## src/rtl/wrapper_pkg.sv

```systemverilog
`default_nettype none
// +----------------------------------------------------------------------+
// | wrapper_pkg : shared encodings for the IEEE 1500 wrapper controller   |
// | Rev 1.0                                                              |
// +----------------------------------------------------------------------+
package wrapper_pkg;

  localparam int WS_BYPASS  = 0;
  localparam int WS_EXTEST  = 1;
  localparam int WS_INTEST  = 2;
  localparam int WS_PRELOAD = 3;

  // Low bits loaded into the WIR on Capture; upper bits are zero-filled.
  localparam logic [1:0] WIR_CAPTURE = 2'b01;

endpackage : wrapper_pkg
`default_nettype wire

```

## src/rtl/wir_reg.sv

```systemverilog
`default_nettype none
// +----------------------------------------------------------------------+
// | wir_reg : WIR shift stage and instruction (update) register           |
// | Rev 1.0                                                              |
// +----------------------------------------------------------------------+
module wir_reg
  import wrapper_pkg::*;
#(
  parameter int WIR_W = 3
) (
  input  logic             clk,
  input  logic             reset,
  input  logic             en,
  input  logic             capture,
  input  logic             shift,
  input  logic             update,
  input  logic             wsi,
  output logic             wir_so,
  output logic [WIR_W-1:0] wir_instr
);

  logic [WIR_W-1:0] r_wir_sr;
  logic [WIR_W-1:0] r_wir_instr;

  // en already guarantees exactly one event is active this cycle.
  always_ff @(posedge clk) begin
    if (reset) begin
      r_wir_sr    <= '0;
      r_wir_instr <= '0;
    end else if (en) begin
      if (capture) begin
        r_wir_sr <= {{(WIR_W-2){1'b0}}, WIR_CAPTURE};
      end else if (shift) begin
        r_wir_sr <= {wsi, r_wir_sr[WIR_W-1:1]};
      end else if (update) begin
        r_wir_instr <= r_wir_sr;
      end
    end
  end

  assign wir_so    = r_wir_sr[0];
  assign wir_instr = r_wir_instr;

endmodule : wir_reg
`default_nettype wire

```

## src/rtl/wrapper_ctrl.sv

```systemverilog
`default_nettype none
// +----------------------------------------------------------------------+
// | wrapper_ctrl : WSP decode, WIR/WBY, WSO mux and boundary cell control |
// | Rev 1.0                                                              |
// +----------------------------------------------------------------------+
module wrapper_ctrl
  import wrapper_pkg::*;
#(
  parameter int WIR_W = 3
) (
  input  logic             CLK,
  input  logic             reset,
  input  logic             WSI,
  input  logic             SelectWIR,
  input  logic             CaptureWR,
  input  logic             ShiftWR,
  input  logic             UpdateWR,
  input  logic             wbr_so,
  output logic             WSO,
  output logic             wse_inputs,
  output logic             hold_inputs,
  output logic             wse_outputs,
  output logic             hold_outputs,
  output logic [WIR_W-1:0] wir_instr,
  output logic             wsp_err
);

  localparam logic [WIR_W-1:0] c_extest  = WIR_W'(WS_EXTEST);
  localparam logic [WIR_W-1:0] c_intest  = WIR_W'(WS_INTEST);
  localparam logic [WIR_W-1:0] c_preload = WIR_W'(WS_PRELOAD);

  logic [1:0] w_ev;
  logic       w_ev_one;
  logic       w_ev_ill;
  logic       w_wir_so;
  logic       w_is_extest;
  logic       w_is_intest;
  logic       w_is_preload;
  logic       w_wbr_sel;
  logic       w_d_ok;
  logic       w_wse;
  logic       r_wby;
  logic       r_wsp_err;

  assign w_ev     = {1'b0, CaptureWR} + {1'b0, ShiftWR} + {1'b0, UpdateWR};
  assign w_ev_one = (w_ev == 2'd1);
  assign w_ev_ill = (w_ev >= 2'd2);

  wir_reg #(
    .WIR_W (WIR_W)
  ) u_wir_reg (
    .clk       (CLK),
    .reset     (reset),
    .en        (SelectWIR & w_ev_one),
    .capture   (CaptureWR),
    .shift     (ShiftWR),
    .update    (UpdateWR),
    .wsi       (WSI),
    .wir_so    (w_wir_so),
    .wir_instr (wir_instr)
  );

  // Codes above PRELOAD fall through every compare and behave as BYPASS.
  assign w_is_extest  = (wir_instr == c_extest);
  assign w_is_intest  = (wir_instr == c_intest);
  assign w_is_preload = (wir_instr == c_preload);
  assign w_wbr_sel    = w_is_extest | w_is_intest | w_is_preload;

  always_ff @(posedge CLK) begin
    if (reset) begin
      r_wby     <= 1'b0;
      r_wsp_err <= 1'b0;
    end else begin
      if (w_ev_ill) begin
        r_wsp_err <= 1'b1;
      end
      if (!SelectWIR && !w_wbr_sel && w_ev_one) begin
        if (CaptureWR) begin
          r_wby <= 1'b0;
        end else if (ShiftWR) begin
          r_wby <= WSI;
        end
      end
    end
  end

  assign WSO = SelectWIR ? w_wir_so : (w_wbr_sel ? wbr_so : r_wby);

  // Illegal combinations fail d_ok, which forces shift off and hold on.
  assign w_d_ok       = !SelectWIR && w_wbr_sel && w_ev_one;
  assign w_wse        = w_d_ok && ShiftWR;
  assign wse_inputs   = w_wse;
  assign wse_outputs  = w_wse;
  assign hold_inputs  = !(w_d_ok && CaptureWR && (w_is_extest || w_is_preload)) && !w_wse;
  assign hold_outputs = !(w_d_ok && CaptureWR && (w_is_intest || w_is_preload)) && !w_wse;
  assign wsp_err      = r_wsp_err;

endmodule : wrapper_ctrl
`default_nettype wire

```

## config.mk

```make
export PLATFORM = asap7
export DESIGN_NAME = wrapper_ctrl
export DESIGN_NICKNAME = d
export VERILOG_FILES = /design/src/rtl/wrapper_pkg.sv /design/src/rtl/wir_reg.sv /design/src/rtl/wrapper_ctrl.sv
export SDC_FILE = /design/constraint.sdc
export NUM_CORES = 1
export LEC_CHECK = 0
export ABC_AREA = 1
export BUFFER_PORTS_ARGS = -buffer_cell BUFx2_ASAP7_75t_R
export CORE_MARGIN = 1
export CORE_UTILIZATION = 25
export CORNER = WC
export CTS_BUF_LIST = BUFx8_ASAP7_75t_R
export CTS_CLUSTER_DIAMETER = 10
export DETAILED_ROUTE_END_ITERATION = 7
export GPL_TIMING_DRIVEN = 0
export HOLD_SLACK_MARGIN = 2.0
export PLACE_DENSITY = 0.47
export SYNTH_ARGS = -nofsm -noshare
export SYNTH_HDL_FRONTEND = slang
export SYNTH_HIERARCHICAL = 1
export SYNTH_MINIMUM_KEEP_SIZE = 0
export SYNTH_SLANG_ARGS = --single-unit
export TNS_END_PERCENT = 30
```

## constraint.sdc

```tcl
# times in ps, capacitances in fF
create_clock -name CLK -period 300 [get_ports CLK]
set_clock_uncertainty 15 [all_clocks]
set_input_delay 45 -clock CLK [delete_from_list [all_inputs] [get_ports CLK]]
set_output_delay 45 -clock CLK [all_outputs]
set_load 2 [all_outputs]
```

After elaboration in Yosys (flattened, before gate mapping)
Cells that the tools add are included.
{"block": "op_classes", "addsub": 2, "n_mul": 0, "div_mod_pow": 0, "magnitude_cmp": 1, "n_eq_ne": 4, "shifts": 0, "n_mux": 6, "bitwise": 5, "n_reduce_logical": 21}
{"op": "$logic_and A1 B1 Y1", "count": 10}
{"op": "$eq A3 B2 Y1 const B", "count": 2}
{"op": "$mux W3", "count": 2}
{"op": "$logic_not A1 Y1", "count": 5}
{"op": "$mux W1", "count": 4}
{"op": "$reduce_and A2 Y1", "count": 2}
{"op": "$reduce_and A4 Y1", "count": 1}
{"op": "$eq A3 B1 Y1 const B", "count": 1}
{"op": "$add A1 B1 Y2", "count": 1}
{"op": "$add A2 B1 Y2", "count": 1}
{"op": "$eq A2 B1 Y1 const B", "count": 1}
{"op": "$ge A2 B2 Y1 const B", "count": 1}
{"op": "$logic_or A1 B1 Y1", "count": 2}
{"op": "$not A1 Y1", "count": 2}
{"op": "$or A1 B1 Y1", "count": 2}
{"op": "$reduce_bool A2 Y1", "count": 1}
{"op": "$and A1 B1 Y1", "count": 1}
{"block": "totals", "reg_bits": 8, "latchBits": 0, "ram_bits": 0, "rom_bits": 0, "in_bits": 8, "out_inout_bits": 9, "word_cells": 43, "mem_count": 0}

Depth between registers and ports, before layout
Gate-level depths: netlist of the first run.
{"block": "logic_depth", "depth_word": 9, "depth_mapped": 8, "mapped_depth_nobuf": 8}

Hierarchy
Netlist of the first run, hierarchy kept.
{"mod": "wir_reg", "n_inst": 1, "cells_each": 40, "area_per_inst_um2": 5.088, "seq_area_each_um2": 1.750}
{"mod": "wrapper_ctrl", "n_inst": 1, "cells_each": 41, "area_per_inst_um2": 4.505, "seq_area_each_um2": 0.583}

Worst setup path before layout of the first run
Ideal clock, no wire load.
{"block": "synth_path", "path_kind": "register -> output", "from": "reg u_wir_reg.r_wir_instr[2], in the netlist u_wir_reg/wir_instr[2]", "to": "out wse_outputs", "t_arrival_ps": 287.3, "t_required_ps": 240.0, "path_slack_ps": -47.3, "stages_incl_launch_ff": 8, "path_buffers": 1, "path_cell_list": "DFFHQNx1 > INVx1 > INVx1 > OAI21x1 > NOR2x1 > INVx5 > NOR3x2 > BUFx2"}
{"block": "synth_between", "elab_chain_len": 6, "word_cells_on_any_way": 8, "classes_between": "eq/ne (3); bitwise (2); reduce/logical (3)"}
{"element": "from (decl)", "line": "wir_reg.sv:23", "source": "logic [WIR_W-1:0] r_wir_instr;"}
{"element": "from (signal assigned)", "line": "wir_reg.sv:36", "source": "r_wir_instr <= r_wir_sr;"}
{"element": "$eq A3 B1 Y1 or $eq A3 B2 Y1 (tied branches)", "line": "wrapper_ctrl.sv:64, wrapper_ctrl.sv:65"}
{"element": "$or A1 B1 Y1", "line": "wrapper_ctrl.sv:67", "source": "assign w_wbr_sel = w_is_extest | w_is_intest | w_is_preload;"}
{"element": "$or A1 B1 Y1 *", "line": "wrapper_ctrl.sv:67"}
{"element": "$logic_and A1 B1 Y1 * (2 in series)", "line": "wrapper_ctrl.sv:90", "source": "assign w_d_ok = !SelectWIR && w_wbr_sel && w_ev_one;"}
{"element": "$logic_and A1 B1 Y1 *", "line": "wrapper_ctrl.sv:91", "source": "assign w_wse = w_d_ok && ShiftWR;"}
{"element": "to (decl)", "line": "wrapper_ctrl.sv:22", "source": "output logic wse_outputs,"}
Mark *: on every way between the ends. The rest lies on a longest branch, timed or not.

Final worst setup path of the first run
Ends and elaborated chain as after synthesis.

==> metrics.cfg, run 1 <==
[route]
m4WireLength_um=14
route.final.wire_length_um=161
avgViaCountPerCell=4.54
final_antenna_net_count=0
detail_route.drc_violations=0
wire_per_inst_um=1.09
via_count=672
dr.max_layer_used=M5
drt_first_iter_violations=17
number_of_detailed_route_iterations_in_the_first_pass=2
routed_length_on_m3_um=65
drt-m2-wl_um=73

[floorplan]
core_um2=36.6
initial_util_pct=26.2
design.die.area_um2=67.1
die_height_um=8.19
placementRows=22
io_pins=17
die_width_um=8.19

[synthesis]
synth.cell_area_um2=9.59
syn_nets=89
synth_area_per_cell_um2=0.118
post_synth_inst_count=81
synth_top_cell_area_share_pct=24.3
synth.lib_cells_used.distinct=18
synthesis.yosys.warnings=33
yosys_register_bits=8
cell_type_with_the_highest_aggregate_area_in_the_netlist=DFFHQNx1
synth_top_cells_by_area=DFFHQNx1, OAI21x1, AOI21x1, AND2x2, NOR2x2
synth_sequential_area_ratio_pct=24.3

[finish]
antennaDiodeCount=0
finalCoreUtilization_pct=35.6
area.growth.synth_to_final_pct=35.7
layout.filler_cells=198
final_net_count=114
instances_no_fill=148
post_route_cells_drive_above_1_share_pct=48.1
final_cell_area_um2=13.0

[critical_path]
cp_data_required_time_ps=240
endpoint_kind=primary output
worstSetupPathType=register to primary output
critical_path.max_fanout=4
worstSetupStartpointType=register
crit_arrival_ps=329

[hold_path]
min-delay-path-class=primary input to register

[pwr]
power.total_uw=80.4
switching_share_pct=25.7
power.clock.fraction_pct=44.3
netSwitchingPower_uw=20.7
cellPowerDensity_nw_per_um2=6170
ir_worst_vdd_mv=1.62
power.static_leakage_uw=0.159
share_comb_of_total_power_pct=21.8
share_seq_of_total_power_pct=34.0
internal-power_uw=59.5

[timing]
tns_ps=-579
grt_setup_unrepaired=yes
worst_slew_margin_rel_pct=72.9
maxClockFrequency_ghz=2.57
fin_crit_ps=389
setup_viol_count_final=11
slew_violations=0
tightestPinTransition_ps=86.7
min_period_over_period_pct=130
final_critical_path_setup_slack_ps=-89.1
report.final.hold_viol_count=0

[outcome]
status=finished with violations
failed_checks=setup timing

[cts]
cts_buffers=3
clk-insertion-delay-late_ps=59
cts_buffer_depth=2
cts-root-buf=BUFx8
cts_tree=built
cts.sink_count=8
cts_hold_buffers=0
h_tree_level_count=1
cts.reportedPaths.clkPinSlew_ps=15

[place]
numPlacedInstances=141
gp_congestion=0.464
hpwlAfterDp_um=140
post_dp_cell_area_um2=12.1
numPortBuffers=16

[grt]
track_usage_pct=3.43
grt_overflow_total=0
grt_start_max_net_pins=9
grt_pass1_vias=701
grt_first_pass_wirelength_um=282

[flow_run]
max_cap_violations=0

## synthesized netlist by cell type
| cell | count |
|---|---|
| AND2x2 | 11 |
| AND3x1 | 1 |
| AO21x1 | 2 |
| AOI21x1 | 9 |
| BUFx2 | 1 |
| DFFHQNx1 | 8 |
| INVx1 | 13 |
| INVx2 | 2 |
| INVx4 | 1 |
| INVx5 | 1 |
| NAND2x1 | 5 |
| NAND2x2 | 1 |
| NAND3x1 | 4 |
| NOR2x1 | 4 |
| NOR2x2 | 5 |
| NOR3x1 | 1 |
| NOR3x2 | 1 |
| OAI21x1 | 11 |
## sequential cells by signal, indices dropped and copies added, names as in the netlist
| signal | flops |
|---|---|
| u_wir_reg/r_wir_sr | 3 |
| u_wir_reg/wir_instr | 3 |
| r_wby | 1 |
| wsp_err | 1 |
## cell type report
class	count	area (um^2)	area share [%]
inverter	17	0.933	7.17
buffer	1	0.0875	0.672
clock buffer	3	0.525	4.03
sequential	8	2.33	17.9
tap	44	1.28	9.85
multi-input combinational	55	6.31	48.5
timing repair buffer	20	1.55	11.9
## placed cells by master (no fill, tap or decap), types with 3 or more instances in the layout
cell type	count
AOI21x1	9
BUFx8	3
AND2x2	11
INVx1	9
INVx2	6
NAND2x1	5
NAND3x1	4
OAI21x1	11
DFFHQNx1	8
NOR2x1	4
BUFx2	18
NOR2x2	5
## cells by family (layout without fill, tap and decap cells)
| logic type | count (synthesis) | count (layout) | synth area share, % |
|---|---|---|---|
| DFF | 8 | 8 | 24.3 |
| and+or+nand+nor | 33 | 33 | 39.7 |
| AOI/OAI and AO/OA | 22 | 22 | 26.1 |
| buffers and inverters | 18 | 41 | 9.88 |
## critical path, cell delays in order (launching register included)
cell and delay, ps:
DFFHQNx1 77, INVx2 17, INVx2 15, OAI21x1 20
NOR2x1 35, INVx5 19, NOR3x2 29, BUFx3 34
BUFx6f 23
## per-stage QoR
step           setup WS (ps)  hold slack (ps)
2_1_floorplan          -24.4             21.3
3_3_place_gp            -103             63.9
3_5_place_dp            -108             64.1
4_1_cts                -92.0             6.75
5_1_grt                 -102             8.32
6_report               -89.1             5.68
## metal layers
layer	global-route usage [%]	vias up
M2	7.34	344
M1	-	299
M6	0	0
M4	1.66	9
M7	0	-
M3	5.96	20
M5	2.06	0
## worst paths after layout
| path | startpoint | endpoint | slack [ps] | cells past startpoint |
|---|---|---|---|---|
| max | u_wir_reg/wir_instr[2]$_SDFFE_PP0P_ | wse_outputs | -89 | 8 |
| min | reset | r_wby$_SDFFE_PP0P_ | 6 | 2 |
| min reg2reg | wsp_err$_SDFFE_PP0P_ | wsp_err$_SDFFE_PP0P_ | 64 | 1 |
| max reg2reg | u_wir_reg/wir_instr[2]$_SDFFE_PP0P_ | r_wby$_SDFFE_PP0P_ | 15 | 8 |
## power groups by stage
stage / Clock [uW] / Sequential [uW] / Combinational, uW
2_1_floorplan: 0 / 27.8 / 13.1
3_3_place_gp: 0 / 27.9 / 17.4
3_5_place_dp: 0 / 28.0 / 17.6
4_1_cts: 36.2 / 27.3 / 17.8
5_1_grt: 37.7 / 27.4 / 18.6
6_report: 35.6 / 27.3 / 17.5
## what timing repair did
item	in CTS	in global routing
gates cloned	0	0
setup endpoints to repair	11	11
resized for setup	3	0
pin swaps	4	0
setup buffers	4	0
endpoints found under the hold margin	0	0
Power figures use the tool's default switching activity.
==> run 2, diff against run 1 <==
--- a/config.mk
+++ b/config.mk
@@ -5,7 +5,6 @@
 export SDC_FILE = /design/constraint.sdc
 export NUM_CORES = 1
 export LEC_CHECK = 0
-export ABC_AREA = 1
 export BUFFER_PORTS_ARGS = -buffer_cell BUFx2_ASAP7_75t_R
 export CORE_MARGIN = 1
 export CORE_UTILIZATION = 25
@@ -15,7 +14,7 @@
 export DETAILED_ROUTE_END_ITERATION = 7
 export GPL_TIMING_DRIVEN = 0
 export HOLD_SLACK_MARGIN = 2.0
-export PLACE_DENSITY = 0.47
+export PLACE_DENSITY = 0.48
 export SYNTH_ARGS = -nofsm -noshare
 export SYNTH_HDL_FRONTEND = slang
 export SYNTH_HIERARCHICAL = 1
==> run 2 against run 1 <==
  * The flow still finishes with violations (setup timing)
  * Die area down 12%
  * Power down 2.5%
  * Clock-buffer cell count unchanged
  * Sequential cell count unchanged
  * Setup slack better by 6.3 ps
  * Register-to-register slack better by 7 ps
  * Via count down 1.8%
  * Wire length up 0.62%
  * Area after synthesis down 16%
  * Critical path depth down 2
  * Global-route usage up 0.21 points
  * Critical endpoint is now WSO
  * Largest power group unchanged
==> metrics.cfg, run 2 <==
[route]
final_antenna_net_count=0
drt_first_iter_violations=3
route.final.wire_length_um=162
avgViaCountPerCell=4.93
via_count=660
number_of_detailed_route_iterations_in_the_first_pass=2
wire_per_inst_um=1.21
detail_route.drc_violations=0

[grt]
grt_overflow_total=0
track_usage_pct=3.64
grt_pass1_vias=592
grt_start_max_net_pins=10
grt_first_pass_wirelength_um=261

[cts]
cts.sink_count=8
cts_tree=built
cts_buffer_depth=2
h_tree_level_count=1
cts_buffers=3
cts-root-buf=BUFx8
cts.reportedPaths.clkPinSlew_ps=15
clk-insertion-delay-late_ps=59
cts_hold_buffers=0

[floorplan]
io_pins=17
placementRows=20
design.die.area_um2=58.9
core_um2=30.3
die_height_um=7.67
die_width_um=7.67
initial_util_pct=26.5

[hold_path]
min-delay-path-class=primary input to register

[timing]
tightestPinTransition_ps=57.0
grt_setup_unrepaired=yes
maxClockFrequency_ghz=2.61
fin_hold_ws_ps=15.1
report.final.hold_viol_count=0
slew_violations=0
min_period_over_period_pct=128
setup_viol_count_final=6
fin_crit_ps=383
worst_slew_margin_rel_pct=82.2
final_critical_path_setup_slack_ps=-82.8

[pwr]
ir_worst_vdd_mv=3.18
power.static_leakage_uw=0.165
power.total_uw=78.4
cellPowerDensity_nw_per_um2=6450

[finish]
antennaDiodeCount=0
area.growth.synth_to_final_pct=51.1
post_route_cells_drive_above_1_share_pct=51.1
most-common-layout-cells=BUFx2, INVx1, DFFHQNx1
mostFrequentLayoutCell=BUFx2
final_net_count=104

[synthesis]
synth_most_common_cell=INVx1
postSynth.topFlopCell=DFFHQNx1
synth.top_cells.by_count=INVx1, DFFHQNx1, NAND2x1, NOR2x1, BUFx2
synth_top_cells_by_area=DFFHQNx1, INVx1, AOI211x1, NAND2x1, NOR2x1
cell_type_with_the_highest_aggregate_area_in_the_netlist=DFFHQNx1
synth_simple_gate_area_share_pct=23.9
yosys_register_bits=8
syn_nets=77
synth_fa_ha_area_share_pct=1.63
synth_area_per_cell_um2=0.117
dominant_combinational_cell_family_by_area_after_synthesis=compound AO/OA/AOI/OAI gates
synth_sequential_area_ratio_pct=29.0
async_flop_share_pct=0
synthesis.yosys.warnings=33
post_synth_inst_count=69
synth_top_cell_area_share_pct=29.0
synth-compound-area-share_pct=28.1
synthXorXnorAreaFrac_pct=1.99
synth.cell_area_um2=8.05
synth.lib_cells_used.distinct=24

[critical_path]
worstSetupPathType=register to primary output
critical_path.max_fanout=4
endpoint_kind=primary output
cp_data_required_time_ps=240
crit_arrival_ps=323
worstSetupStartpointType=register

[place]
numPortBuffers=16
hpwlAfterDp_um=125
gp_congestion=0.457

[outcome]
status=finished with violations
failed_checks=setup timing

[flow_run]
max_cap_violations=0

## run 2: cell count changes in the layout (fill, tap and decap cells not counted), moves of 4 or more
| cell | previous run | this run |
|---|---|---|
| NOR2x2 | 5 | 1 |
| AND2x2 | 11 | 1 |
| BUFx3 | 2 | 7 |
| AOI21x1 | 9 | 0 |
| NAND3x1 | 4 | 0 |
| OAI21x1 | 11 | 2 |
## run 2: path summary, 6_finish.rpt
kind,endpoint,cells after the start,slack [ps],from
max,WSO,6,-83,u_wir_reg/wir_instr[2]$_SDFFE_PP0P_
min,wsp_err$_SDFFE_PP0P_,3,15,reset
max reg2reg,r_wby$_SDFFE_PP0P_,5,22,u_wir_reg/wir_instr[2]$_SDFFE_PP0P_
min reg2reg,u_wir_reg/r_wir_sr[0]$_SDFFE_PP0P_,1,75,u_wir_reg/r_wir_sr[1]$_SDFFE_PP0P_
## run 2: metrics by stage
step	setup TNS, ps	cells	instance area [um^2]	setup slack (ps)	util [%]
finish	-380	134	12.2	-82.8	40.1
global route	-435	134	12.2	-90.6	40.1
CTS	-393	132	11.9	-86.7	39.2
detailed placement	-557	125	10.8	-82.3	35.6
global placement	-554	125	10.8	-83.1	35.6
floorplan	-149	69	8.46	-28.6	-
## run 2: what timing repair did
action                     CTS  global route
setup buffers                4             2
pin swaps                    3             4
setup endpoints to repair   10            10
gates resized for setup     11             2
hold endpoints to repair     0             0
## run 2: logic make-up (layout without fill, tap and decap cells)
family	count (synthesis)	in the layout
compound gates	17	17
xor+xnor	1	1
simple gates	20	20
fa+ha+maj	1	1
flops	8	8
buf+inv	22	47
## run 2: final cells by class
type                    instances  area (um^2)
plain buffers                   6        0.744
clock buffers                   3        0.525
fillers                       157         18.2
inverters                      16        0.787
multi-input cells              39         4.61
flip-flops and latches          8         2.33
well taps                      40         1.17
repair buffers                 22         2.00
## run 2: worst max-delay path: stages (launching register included)
cell and delay (ps):
DFFHQNx1 85, INVx2 19, INVx2 15, OA21x2 45, AND2x2 36, OA31x2 38
BUFx6f 25
## run 2: metal layers
layer  vias up  global-route usage (%)  wire [um]
M5           0                    1.59          9
M2         331                    7.41         67
M7           -                       0          0
M6           0                       0          0
M3          30                    6.86         75
M4          16                    2.05         11
M1         283                       -          -
## run 2: report_power, final
| part | internal [uW] | switching (uW) |
|---|---|---|
| Sequential | 26.3 | 0.585 |
| Clock | 26.4 | 9.26 |
| Combinational | 8.28 | 7.41 |
| Total | 61.0 | 17.3 |
